## src/rtl/imem_loader.sv

```systemverilog
// imem_loader: boot-time loader that assembles a little-endian byte stream
// into 32-bit words, writes them to instruction memory at consecutive word
// addresses, verifies an XOR checksum and holds the core in reset until a
// load completes cleanly.
module imem_loader #(
    parameter int Width = 32,
    parameter int Depth = 64
) (
    input  logic             clk,
    input  logic             rst_n,
    input  logic             start,
    input  logic             byte_valid,
    input  logic [7:0]       byte_data,
    output logic             byte_ready,
    output logic             we,
    output logic [Width-1:0] waddr,
    output logic [Width-1:0] wdata,
    output logic             busy,
    output logic             done,
    output logic             err,
    output logic             cpu_hold,
    output logic [7:0]       wcount
);

    typedef enum logic [2:0] {
        S_IDLE,
        S_LEN,
        S_DATA,
        S_CSUM,
        S_DONE,
        S_ERR
    } state_t;

    localparam logic [8:0] DEPTH_LIM = 9'(Depth);

    state_t           r_state;
    state_t           w_next;
    logic [7:0]       r_len;
    logic [1:0]       r_byte_idx;
    logic [7:0]       r_word_idx;
    logic [7:0]       r_wcount;
    logic [7:0]       r_csum;
    logic [23:0]      r_shift;
    logic             r_we;
    logic [Width-1:0] r_waddr;
    logic [Width-1:0] r_wdata;

    logic w_xfer;
    logic w_start_ok;
    logic w_len_bad;
    logic w_last_word;

    assign w_xfer      = byte_valid && byte_ready;
    assign w_start_ok  = start && ((r_state == S_IDLE) || (r_state == S_DONE) || (r_state == S_ERR));
    assign w_len_bad   = (byte_data == 8'd0) || ({1'b0, byte_data} > DEPTH_LIM);
    assign w_last_word = (r_byte_idx == 2'd3) && (8'(r_word_idx + 8'd1) == r_len);

    assign we     = r_we;
    assign waddr  = r_waddr;
    assign wdata  = r_wdata;
    assign wcount = r_wcount;

    // State register
    always_ff @(posedge clk or negedge rst_n) begin
        if (!rst_n) begin
            r_state <= S_IDLE;
        end else begin
            r_state <= w_next;
        end
    end

    // Next-state decode
    always_comb begin
        w_next = r_state;
        case (r_state)
            S_IDLE, S_DONE, S_ERR: begin
                if (start) w_next = S_LEN;
            end
            S_LEN: begin
                if (w_xfer) w_next = w_len_bad ? S_ERR : S_DATA;
            end
            S_DATA: begin
                if (w_xfer && w_last_word) w_next = S_CSUM;
            end
            S_CSUM: begin
                if (w_xfer) w_next = (byte_data == r_csum) ? S_DONE : S_ERR;
            end
            default: w_next = S_IDLE;
        endcase
    end

    // Status outputs, decoded from state only
    always_comb begin
        byte_ready = 1'b0;
        busy       = 1'b0;
        done       = 1'b0;
        err        = 1'b0;
        cpu_hold   = 1'b1;
        case (r_state)
            S_LEN, S_DATA, S_CSUM: begin
                byte_ready = 1'b1;
                busy       = 1'b1;
            end
            S_DONE: begin
                done     = 1'b1;
                cpu_hold = 1'b0;
            end
            S_ERR: begin
                err = 1'b1;
            end
            default: ;
        endcase
    end

    // Datapath: length latch, word assembly, checksum and write port
    always_ff @(posedge clk or negedge rst_n) begin
        if (!rst_n) begin
            r_len      <= '0;
            r_byte_idx <= '0;
            r_word_idx <= '0;
            r_wcount   <= '0;
            r_csum     <= '0;
            r_shift    <= '0;
            r_we       <= 1'b0;
            r_waddr    <= '0;
            r_wdata    <= '0;
        end else begin
            r_we <= 1'b0;
            if (w_start_ok) begin
                r_byte_idx <= '0;
                r_word_idx <= '0;
                r_wcount   <= '0;
                r_csum     <= '0;
            end
            if (w_xfer && (r_state == S_LEN)) begin
                r_len <= byte_data;
            end
            if (w_xfer && (r_state == S_DATA)) begin
                r_csum     <= r_csum ^ byte_data;
                r_byte_idx <= r_byte_idx + 2'd1;
                case (r_byte_idx)
                    2'd0:    r_shift[7:0]   <= byte_data;
                    2'd1:    r_shift[15:8]  <= byte_data;
                    2'd2:    r_shift[23:16] <= byte_data;
                    default: begin
                        // Lane 3 goes straight into the write register.
                        r_we       <= 1'b1;
                        r_waddr    <= Width'({r_word_idx, 2'b00});
                        r_wdata    <= Width'({byte_data, r_shift});
                        r_word_idx <= r_word_idx + 8'd1;
                        r_wcount   <= r_wcount + 8'd1;
                    end
                endcase
            end
        end
    end

endmodule

```

## config.mk

```make
export PLATFORM = ihp-sg13g2
export DESIGN_NAME = imem_loader
export DESIGN_NICKNAME = d
export VERILOG_FILES = /design/src/rtl/imem_loader.sv
export SDC_FILE = /design/constraint.sdc
export NUM_CORES = 1
export LEC_CHECK = 0
export BUFFER_PORTS_ARGS = -buffer_cell sg13g2_buf_2
export CORE_ASPECT_RATIO = 1.2
export CORE_UTILIZATION = 60
export DETAILED_ROUTE_END_ITERATION = 6
export PLACE_DENSITY = 0.9
export SLEW_MARGIN = 20
export SYNTH_ARGS = -nofsm -noshare
export SYNTH_HDL_FRONTEND = slang
export SYNTH_SLANG_ARGS = --single-unit
```

## constraint.sdc

```tcl
create_clock -name clk -period 1.7 [get_ports clk]
set_input_delay 0.34 -clock clk [delete_from_list [all_inputs] [get_ports clk]]
set_output_delay 0.34 -clock clk [all_outputs]
set_load 0.01 [all_outputs]
```

=== After elaboration in Yosys (flattened, before gate mapping) ===
Index checks and enable logic that the tools add are counted.

* Register bits after elaboration: 102
* Input port bits: 12
* Output and inout port bits: 78
* Logic and storage cells: 76

* Add/sub/neg operators: 3
* Order comparisons: 1
* Equality and inequality tests: 14
* Multiplexer cells: 23
* Bitwise gates (word level): 2
* Reduce and logical (&&, ||, !) cells: 21

{| class="wikitable"
|+ Operator list
! cell !! count
|-
| $mux W8 || 8
|-
| $add A8 B1 Y8 const B || 2
|-
| $eq A8 B8 Y1 || 2
|-
| $mux W3 || 5
|-
| $pmux W3 S4 || 1
|-
| $reduce_or A3 Y1 || 3
|-
| $gt A8 B7 Y1 const B || 1
|-
| $logic_not A8 Y1 || 1
|-
| $ne A2 B2 Y1 const B || 4
|-
| $reduce_and A2 Y1 || 4
|-
| $xor A8 B8 Y8 || 1
|-
| $mux W1 || 7
|-
| $eq A3 B2 Y1 const B || 2
|-
| $eq A3 B3 Y1 const B || 2
|-
| $logic_and A1 B1 Y1 || 6
|-
| $eq A2 B2 Y1 const B || 2
|-
| $mux W2 || 2
|-
| $reduce_and A4 Y1 || 1
|-
| $eq A3 B1 Y1 const B || 1
|-
| $logic_not A3 Y1 || 1
|-
| $logic_or A1 B1 Y1 || 3
|-
| $add A2 B1 Y2 const B || 1
|-
| $eq A2 B1 Y1 const B || 1
|-
| $logic_not A2 Y1 || 1
|-
| other kinds (2) || 2
|}

=== Logic depth before layout (Yosys ltp) ===
Gate-level depths: netlist of run 1.

* Depth in word-level cells: 7
* Depth in mapped cells: 9
* Mapped depth without buffers: 7

=== Worst setup path after synthesis of run 1 ===
OpenSTA, ideal clock, no wires.

* Path kind: input port to flip-flop
* Start point: input port byte_data[3]
* End point: register r_state[0]
* Library setup time: 0.123 ns
* Data arrival time: 1.129 ns
* Data required time: 1.577 ns
* Path slack: 0.448 ns
* Cell stages on the path: 7
* Path buffers: 1
* Path through: buf_1 -> or4_1 -> nor3_1 -> xnor2_1 -> nand2_1 -> o21ai_1 -> o21ai_1

* Cells in the longest elaborated chain, start to end: 5
* Elaborated cells on any way between the ends: 9
* Classes of those cells: order compare (1); eq/ne (1); mux (5); reduce/logical (2)

{| class="wikitable"
|+ RTL lines
! item !! line !! text
|-
| start: declaration || 13 || <nowiki>input logic [7:0] byte_data,</nowiki>
|-
| $gt A8 B7 Y1 or $logic_not A8 Y1 (tied branches) || 55 || <nowiki>assign w_len_bad = (byte_data == 8'd0) || ({1'b0, byte_data} > DEPTH_LIM);</nowiki>
|-
| $logic_or A1 B1 Y1 || 55 ||
|-
| $mux W3 (2 in a row) || 80 || <nowiki>if (w_xfer) w_next = w_len_bad ? S_ERR : S_DATA;</nowiki>
|-
| $pmux W3 S4 * || 75 || <nowiki>case (r_state)</nowiki>
|-
| end signal: assignment || 68 || <nowiki>r_state <= w_next;</nowiki>
|-
| end: declaration || 36 || <nowiki>state_t r_state;</nowiki>
|}

Every way passes the cells marked *; elsewhere a longest branch is shown, timed or not. The select of a mux whose other input is x is not followed.
A chain may end at the register's enable or synchronous reset.

=== Worst setup path in the final report of run 1 ===
* Start point: register r_state[1]
* End point: register r_wcount[4] (netlist: wcount[4])

* Cells in the longest elaborated chain, start to end: 7
* Elaborated cells on any way between the ends: 16
* Classes of those cells: eq/ne (5); mux (4); reduce/logical (7)

{| class="wikitable"
|+ RTL lines
! item !! line !! text
|-
| $eq A3 B3 Y1 or $logic_not A3 Y1 (tied branches) || 54 || <nowiki>assign w_start_ok = start && ((r_state == S_IDLE) || (r_state == S_DONE) || (r_state == S_ERR));</nowiki>
|-
| $logic_or A1 B1 Y1 (2 in a row) || 54 ||
|-
| $logic_and A1 B1 Y1 || 54 ||
|-
| $mux W8 || 129 || <nowiki>if (w_start_ok) begin</nowiki>
|-
| $mux W8 || 141 || <nowiki>case (r_byte_idx)</nowiki>
|-
| $mux W8 * || 138 || <nowiki>if (w_xfer && (r_state == S_DATA)) begin</nowiki>
|-
| end signal: assignment || 151 || <nowiki>r_wcount <= r_wcount + 8'd1;</nowiki>
|-
| end: declaration || 41 || <nowiki>logic [7:0] r_wcount;</nowiki>
|}

Every way passes the cells marked *; elsewhere a longest branch is shown, timed or not.

==> results.toml, run 1 <==
[outcome]
outcome = "finished, violations left"
violations = "fanout limit"

[synth]
synth_compound_area_share_pct = 6.09
seq_area_frac_synth_pct = 58.0
synth_cells = 414
synth.yosys.warnings = 1
synth_comb_area_leader = "multiplexers"
synth_xor_area_share_pct = 3.71
yosys.area_share.simple_pct = 10.9
synth.distinct_cells = 33
mappedNetlistArea_mm2 = 0.00861
synth_mux_area_share_pct = 14.5
ys_ff_latch = 102
avgSynthCellArea_um2 = 20.8

[finish]
final_common_cell = "dfrbpq_1"
multi_input_area_mm2 = 0.00304
utilization_pct = 69.7
fillerInstances = 616
regArea_mm2 = 0.00500
drive_gt1_share_pct = 17.6
n_antenna_cell = 0
syn_to_final_growth_pct = 13.4
layout_common_cells = "dfrbpq_1, mux2_1, buf_2"
final_net_count = 537
design_area_mm2 = 0.00977

[sta]
tns_ns = 0
rsz0062_at_grt = "no"
fin_skew_ns = 0.00329
period_share_pct = 86.8
holdWs_ns = 0.225
setup_violations = 0
tightestPinTransition_ns = 0.347
timing.final.ws_setup_ns = 0.224
drv_slew = 0
period_minus_slack_ns = 1.48
slew_headroom_pct = 86.2
fmax_mhz = 677
hold_violations = 0
drv_fanout = 1

[critical_path]
critPathTopFamily = "simple AND/OR/NAND/NOR gates"
critPathSlowestCell = "dfrbpq_1"
crit_path_end_kind = "flip-flop"
path_class = "flip-flop to flip-flop"
critPathLaunchType = "flip-flop"
rrSetupSlack_ns = 0.22
worstPathMaxFanout = 8
critical_path_buf_inv_count = 2
reg2reg_from = "r_state[1]"
reg2reg_to = "wcount[4]"
crit_chain = "inv_2 -> or4_1 -> buf_1 -> nor3_1 -> nand4_1 -> xor2_1 -> nor2_1"
worstPathRequired_ns = 1.91
r2r_cells = 7
worstPathArrival_ns = 1.69
slowest_delay_ns = 0.25

[power_and_ir_drop]
p_clk_share_pct = 21.6
p_per_area_mw_per_mm2 = 615
p_sw_uw = 1170
p_leak_uw = 0.329
combPwrFrac_pct = 12.9
p_sw_share_pct = 19.4
p_seq_share_pct = 65.6
peakVddDrop_uv = 4750
internal-power_uw = 4840

[global_route]
grt_pass1_wl_mm = 23.1
antenna_found_initial = 0
grt_max_degree = 17
grt_pass1_vias = 3379
overflow = 0
grtUsageTotal_pct = 8.41

[worst_hold_path]
min_to = "r_csum[3]"
hp-class = "input pin to flip-flop"
hold_depth = 3
hold_start = "byte_data[3]"

[floorplan]
tap_cells = 0
core_mm2 = 0.0140
initial_utilization_pct = 61.5
row_count = 34
fp.dieH_um = 166
die-area_mm2 = 0.0240
fp.dieW_um = 144
io_pins = 90

[clocking]
cts_tree = "done"
cts_sinks = 102
clk_pin_slew_ns = 0.04
cts_hold_buf = 0
post-cts-setup-buffer-count = 0
cts_root_buf = "buf_4"
clk_latency_ns = 0.33
htree_levels = 4
clock_path_buffers = 2
cts_resized = 0
cts_buffers = 17

[routing]
first_pass_iters = 4
wl_per_cell_um = 27.6
vias = 3315
drcViolationCount = 0
drtIter0Drc = 188
via_per_inst = 6.22
antenna_left = 0
wl_mm = 14.7

[placement]
dp_hpwl_mm = 11.6
pre_cts_ws_ns = 0.140
place_area_mm2 = 0.00932
place_congestion = 0.511
io_buffers = 65

[run]
cap_violations = 0
[tightest hold or removal path: stages]
cell	delay [ns]
buf_2	0.09
nand2_1	0.04
o21ai_1	0.05
[flip-flops by register name, summed over array words and instances, names as in the netlist]
signal      flops
wdata          32
r_shift        24
wcount          8
waddr           8
r_len           8
we              1
r_csum          8
r_word_idx      8
r_state         3
r_byte_idx      2
[synthesized netlist by cell type]
| library cell | n | share of area, % |
|---|---|---|
| mux2_1 | 69 | 15 |
| nor2b_1 | 2 | 0.21 |
| and4_1 | 2 | 0.34 |
| nand2b_1 | 6 | 0.63 |
| a22oi_1 | 1 | 0.13 |
| nand2_2 | 1 | 0.13 |
| inv_1 | 10 | 0.63 |
| or4_1 | 3 | 0.51 |
| nor3_1 | 4 | 0.42 |
| buf_8 | 6 | 1.6 |
| nor2_2 | 2 | 0.25 |
| inv_8 | 1 | 0.21 |
| a21oi_1 | 8 | 0.84 |
| a21o_1 | 4 | 0.59 |
| xor2_1 | 9 | 1.5 |
| nand2_1 | 22 | 1.9 |
| and3_1 | 3 | 0.44 |
| tielo | 1 | 0.084 |
| dfrbpq_1 | 102 | 58 |
| buf_2 | 2 | 0.21 |
| xnor2_1 | 13 | 2.2 |
| nor2_1 | 28 | 2.4 |
| nor3_2 | 1 | 0.19 |
| nand3b_1 | 5 | 0.74 |
| or2_1 | 1 | 0.11 |
| o21ai_1 | 43 | 4.5 |
| nor4_1 | 4 | 0.51 |
| nor4_2 | 1 | 0.25 |
| nand3_1 | 7 | 0.74 |
| nand4_1 | 10 | 1.3 |
| buf_4 | 4 | 0.67 |
| inv_2 | 1 | 0.084 |
| buf_1 | 38 | 3.2 |
[power groups by stage]
stage          Clock [uW]  Combinational (uW)  Sequential, uW
2_1_floorplan           0                 576            3910
3_3_place_gp            0                 727            3950
4_1_cts              1320                 767            3940
3_5_place_dp            0                 765            3970
5_1_grt              1400                 851            3960
6_report             1300                 772            3940
[area by class of cell]
| class | instances | area share (%) |
|---|---|---|
| clock buffer | 17 | 4.01 |
| clock inverter | 10 | 0.557 |
| tie | 24 | 1.78 |
| timing repair buffer | 119 | 10.6 |
| multi-input combinational | 249 | 31.1 |
| sequential | 102 | 51.2 |
| inverter | 12 | 0.817 |
[how the worst max path moves through the flow]
stage	from	endpoint	slack, ns	depth (start not counted)
2_1_floorplan	byte_data[3]	r_state[0]	0.45	7
3_3_place_gp	byte_valid	wdata[12]	0.24	8
3_5_place_dp	byte_valid	wcount[4]	0.14	8
4_1_cts	r_state[1]	wcount[4]	0.23	7
5_1_grt	r_state[1]	wcount[4]	0.09	7
6_report	r_state[1]	wcount[4]	0.22	7
[cell families after synthesis]
| group | after synthesis |
|---|---|
| flip-flops | 102 |
| AO/OA/AOI/OAI | 56 |
| multiplexers | 69 |
| XOR/XNOR | 22 |
| other | 1 |
| buffers and inverters | 62 |
| AND/OR/NAND/NOR | 102 |
[per-stage QoR]
stage / cells / power (uW)
floorplan: 437 / 4480
global placement: 506 / 4680
detailed placement: 506 / 4740
CTS: 533 / 6020
global route: 533 / 6220
finish: 533 / 6010
[metal layers]
layer	routed length (um)	global-route usage [%]
Metal2	8140	23.4
Metal3	6110	11.7
Metal4	413	0.0381
Metal5	27	0
(Power assumes the default switching activity.)
==> run 2: changes to the inputs <==
- GPL_TIMING_DRIVEN: not set -> 0
==> run 2 against run 1 <==
The run still ends with fanout limit unresolved. Worst setup slack worse by 0.13 ns. Register-to-register slack worse by 0.13 ns. Maximum frequency down 8.1%. Global-route usage up 1.2 points. Cell area up 3.1%. Die area unchanged. Sequential cell count unchanged. Wire length up 14%. Clock skew about the same. Clock power about the same. Combinational power up 9.8%.
==> results.toml, run 2 (synthesis results as in run 1) <==
[floorplan]
row_count = 34
fp.dieW_um = 144
die-area_mm2 = 0.0240
initial_utilization_pct = 61.5
core_mm2 = 0.0140
tap_cells = 0
io_pins = 90
fp.dieH_um = 166

[routing]
drtIter0Drc = 261
first_pass_iters = 4
drcViolationCount = 0
vias = 3440
metal3WireLength_mm = 6.63
via_per_inst = 6.11
antenna_left = 0
wl_metal2_mm = 9.30
wl_per_cell_um = 29.8
wl_mm = 16.8
wl_metal4_um = 799

[global_route]
grt_max_degree = 17
grtUsageTotal_pct = 9.58
grt_pass1_vias = 3517
grt_pass1_wl_mm = 26.0
overflow = 0
antenna_found_initial = 0

[clocking]
cts_root_buf = "buf_4"
post-cts-setup-buffer-count = 0
cts_tree = "done"
htree_levels = 4
cts_sinks = 102
clk_pin_slew_ns = 0.04
clk_latency_ns = 0.33
cts_buffers = 17
clock_path_buffers = 2

[outcome]
outcome = "finished, violations left"
violations = "fanout limit"

[critical_path]
reg2reg_from = "r_state[2]"
critPathSlowestCell = "or4_1"
crit_chain = "buf_8 -> buf_2 -> or4_1 -> buf_4 -> or2_1 -> buf_4 -> inv_8 -> buf_2 -> nor2_2 -> buf_2 -> a21o_1 -> a21o_1"
slowest_delay_ns = 0.23
critical_path_buf_inv_count = 7
crit_start = "r_state[2]"
worstPathMaxFanout = 8
critPathLaunchType = "flip-flop"
crit_path_end_kind = "flip-flop"
critPathTopFamily = "buffers and inverters"
worstPathRequired_ns = 1.92
worstPathArrival_ns = 1.82
crit_top_cell = "buf_2"
path_class = "flip-flop to flip-flop"
rrSetupSlack_ns = 0.09

[sta]
drv_fanout = 1
slew_headroom_pct = 82.3
setup_violations = 0
fmax_mhz = 623
drv_slew = 0
tns_ns = 0
rsz0062_at_grt = "no"
fin_skew_ns = 0.00309
hold_violations = 0
holdWs_ns = 0.218
tightestPinTransition_ns = 0.443
period_minus_slack_ns = 1.61
period_share_pct = 94.5

[power_and_ir_drop]
peakVddDrop_uv = 7160
p_per_area_mw_per_mm2 = 605
p_leak_uw = 0.319
finalPower_uw = 6100

[finish]
drive_gt1_share_pct = 17.8
largest_reg_flops = 32
final_common_cell = "dfrbpq_1"
n_antenna_cell = 0
layout_common_cells = "dfrbpq_1, buf_1, mux2_1"
syn_to_final_growth_pct = 16.9
final_net_count = 567
design_area_mm2 = 0.0101
stdcell_count = 563

[worst_hold_path]
hp-class = "input pin to flip-flop"
hold_start = "byte_data[1]"

[placement]
dp.cells = 536
place_congestion = 0.511
io_buffers = 57
place_area_mm2 = 0.00960
dp_hpwl_mm = 12.8

[run]
cap_violations = 0
[run 2: cell types whose count changed in the layout (fill, tap and decap cells not counted)]
cell    change
buf_4       +5
buf_2       -4
buf_16      -1
buf_1      +24
buf_8       +6
[run 2: power breakdown]
| part | internal (uW) | total [uW] | switching (uW) |
|---|---|---|---|
| registers | 3740 | 3940 | 194 |
| clock network | 727 | 1310 | 581 |
| logic | 400 | 848 | 448 |
[run 2: stage by stage]
step                      util [%]  setup WS (ns)
after floorplan                  -          0.448
after global placement        66.4        -0.0697
after detailed placement      68.6         -0.189
after CTS                     71.8         0.0368
after global routing          71.9        0.00900
final                         71.9         0.0937
[run 2: metal layers]
layer | global-route usage, % | share of wire, % | vias up
Metal2 | 26.0 | 55 | 1593
Metal1 | - | - | 1754
Metal5 | 0 | 0.14 | -
Metal3 | 13.0 | 40 | 91
Metal4 | 1.12 | 4.8 | 2
[run 2: cell type report]
cell class	instances	area [um2]
timing repair buffer	99	846
multi-input combinational	249	3040
inverter	12	79.8
tie	24	174
fill	590	3930
clock buffer	17	392
sequential	102	5000
clock inverter	10	54.4
buffer	50	494
[run 2: final timing paths]
check	to	depth (start not counted)
max	r_word_idx[5]	12
min	wdata[25]	2
max reg2reg	r_word_idx[5]	12
min reg2reg	wcount[7]	1
max in group asynchronous	wcount[0]	4
min in group asynchronous	r_state[1]	2
[run 2: repair_timing]
item                       CTS  global route
resized for setup            5             4
setup endpoints to repair   20            20
hold buffers                 0             0
==> run 3: changes to the inputs <==
- CORE_UTILIZATION: 60 -> 56
- PLACE_DENSITY: 0.9 -> 0.85
- clock period: 1.7 -> 1.8 ns (I/O delays scaled with it)
==> run 3 against run 2 <==
Worst setup slack improved by 0.031 ns. Total power fell by 6.0%. Highest routed layer is now Metal4. First-iteration DRC count is 9.6% lower. The run still ends with fanout limit unresolved. Global-route usage fell by 0.63 points. Critical path depth shrank 1. Largest cell class unchanged. Critical path type unchanged. Largest power group unchanged. Final cell count down 0.18%.
==> results.toml, run 3 (synthesis results as in run 1) <==
[sta]
tightestPinTransition_ns = 0.417
period_minus_slack_ns = 1.68
drv_slew = 0
timing.final.ws_setup_ns = 0.124
rsz0062_at_grt = "no"
slew_headroom_pct = 83.4
fmax_mhz = 597
setup_violations = 0
drv_fanout = 1
hold_violations = 0
period_share_pct = 93.1
fin_skew_ns = 0.00317

[finish]
n_antenna_cell = 0
layout_common_cells = "dfrbpq_1, buf_1, mux2_1"
final_common_cell = "dfrbpq_1"
final_net_count = 566
design_area_mm2 = 0.0100
syn_to_final_growth_pct = 16.6
drive_gt1_share_pct = 17.1
largest_reg_flops = 32
stdcell_count = 562

[floorplan]
fp.dieW_um = 148
initial_utilization_pct = 57.7
die-area_mm2 = 0.0253
tap_cells = 0
core_mm2 = 0.0149
fp.dieH_um = 171
io_pins = 90
row_count = 35

[routing]
first_pass_iters = 4
via_per_inst = 5.96
drtIter0Drc = 236
wl_metal2_mm = 8.35
antenna_left = 0
wl_per_cell_um = 28.7
wl_metal4_um = 649
metal3WireLength_mm = 7.13
vias = 3348
wl_mm = 16.1
drcViolationCount = 0

[placement]
io_buffers = 57
place_area_mm2 = 0.00960
pre_cts_ws_ns = -0.0823
place_congestion = 0.534
dp_hpwl_mm = 12.2
dp.cells = 535

[global_route]
overflow = 0
antenna_found_initial = 0
grt_max_degree = 17
grtUsageTotal_pct = 8.95
grt_pass1_vias = 3635
grt_pass1_wl_mm = 25.1

[critical_path]
worstPathRequired_ns = 2.02
critPathTopFamily = "buffers and inverters"
critical_path_buf_inv_count = 8
crit_path_end_kind = "flip-flop"
worstPathArrival_ns = 1.89
slowest_delay_ns = 0.23
critPathLaunchType = "flip-flop"
critPathSlowestCell = "or4_1"
path_class = "flip-flop to flip-flop"
crit_top_cell = "buf_8"
crit_chain = "buf_8 -> buf_1 -> or4_1 -> buf_4 -> or2_1 -> buf_4 -> buf_8 -> buf_2 -> buf_8 -> buf_2 -> mux2_1"
worstPathMaxFanout = 8

[clocking]
post-cts-setup-buffer-count = 0
clock_path_buffers = 2
cts_buffers = 17
htree_levels = 4
cts_sinks = 102
clk_pin_slew_ns = 0.04
cts_tree = "done"
clk_latency_ns = 0.34
cts_root_buf = "buf_4"

[worst_hold_path]
hp-class = "input pin to flip-flop"

[power_and_ir_drop]
peakVddDrop_uv = 9920
p_per_area_mw_per_mm2 = 570
p_leak_uw = 0.371

[outcome]
violations = "fanout limit"
outcome = "finished, violations left"

[run]
cap_violations = 0
run 3: cell types whose count changed in the layout (fill, tap and decap cells not counted), sizes merged:
cell,change
buf,-1
run 3: layout make-up:
class                      count  area (um2)
buffer                        50         494
clock inverter                10        54.4
fill                         692        4880
inverter                      12        79.8
clock buffer                  17         392
multi-input combinational    249        3040
sequential                   102        5000
tie                           24         174
timing repair buffer          98         820
run 3: power by group:
part	switching [uW]	total (uW)	internal, uW
clock network	549	1240	688
registers	174	3710	3540
logic	407	780	374
run 3: worst register-to-register path, stage by stage, from the launching register on:
cell,delay (ns)
dfrbpq_1,0.19
buf_8,0.08
buf_1,0.13
or4_1,0.23
buf_4,0.09
or2_1,0.11
buf_4,0.10
buf_8,0.09
buf_2,0.13
buf_8,0.10
buf_2,0.14
mux2_1,0.17
run 3: what timing repair did:
action | in CTS | in global routing
endpoints found under the setup margin | 6 | 7
resized for setup | 1 | 2
hold buffers | 0 | 0
pin swaps | 0 | 0
run 3: worst paths after layout:
check                             start         to  slack, ns  cells past startpoint
hold / removal             byte_data[7]  wdata[31]       0.22                      2
hold reg to reg               wcount[7]  wcount[7]       0.31                      1
setup reg to reg             r_state[2]  wdata[29]       0.12                     11
setup / recovery             r_state[2]  wdata[29]       0.12                     11
max in group asynchronous         rst_n   wdata[5]       0.72                      5
min in group asynchronous         rst_n   wdata[6]       0.50                      3
run 3: through the flow:
stage	hold slack (ns)	TNS (ns)	total power [uW]	util, %
after CTS	0.211	0	5740	67.3
final	0.222	0	5730	67.3
after global routing	0.192	0	5950	67.3
after detailed placement	0.298	-0.467	4510	64.3
after floorplan	0.278	0	4230	-
after global placement	0.286	-0.0724	4420	62.3
run 3: per-layer routing:
| metal | share of wire [%] | GRT usage (%) | vias to the layer above |
|---|---|---|---|
| Metal1 | - | - | 1750 |
| Metal2 | 52 | 22.9 | 1510 |
| Metal5 | 0 | 0 | - |
| Metal3 | 44 | 13.7 | 88 |
| Metal4 | 4.0 | 0.292 | 0 |
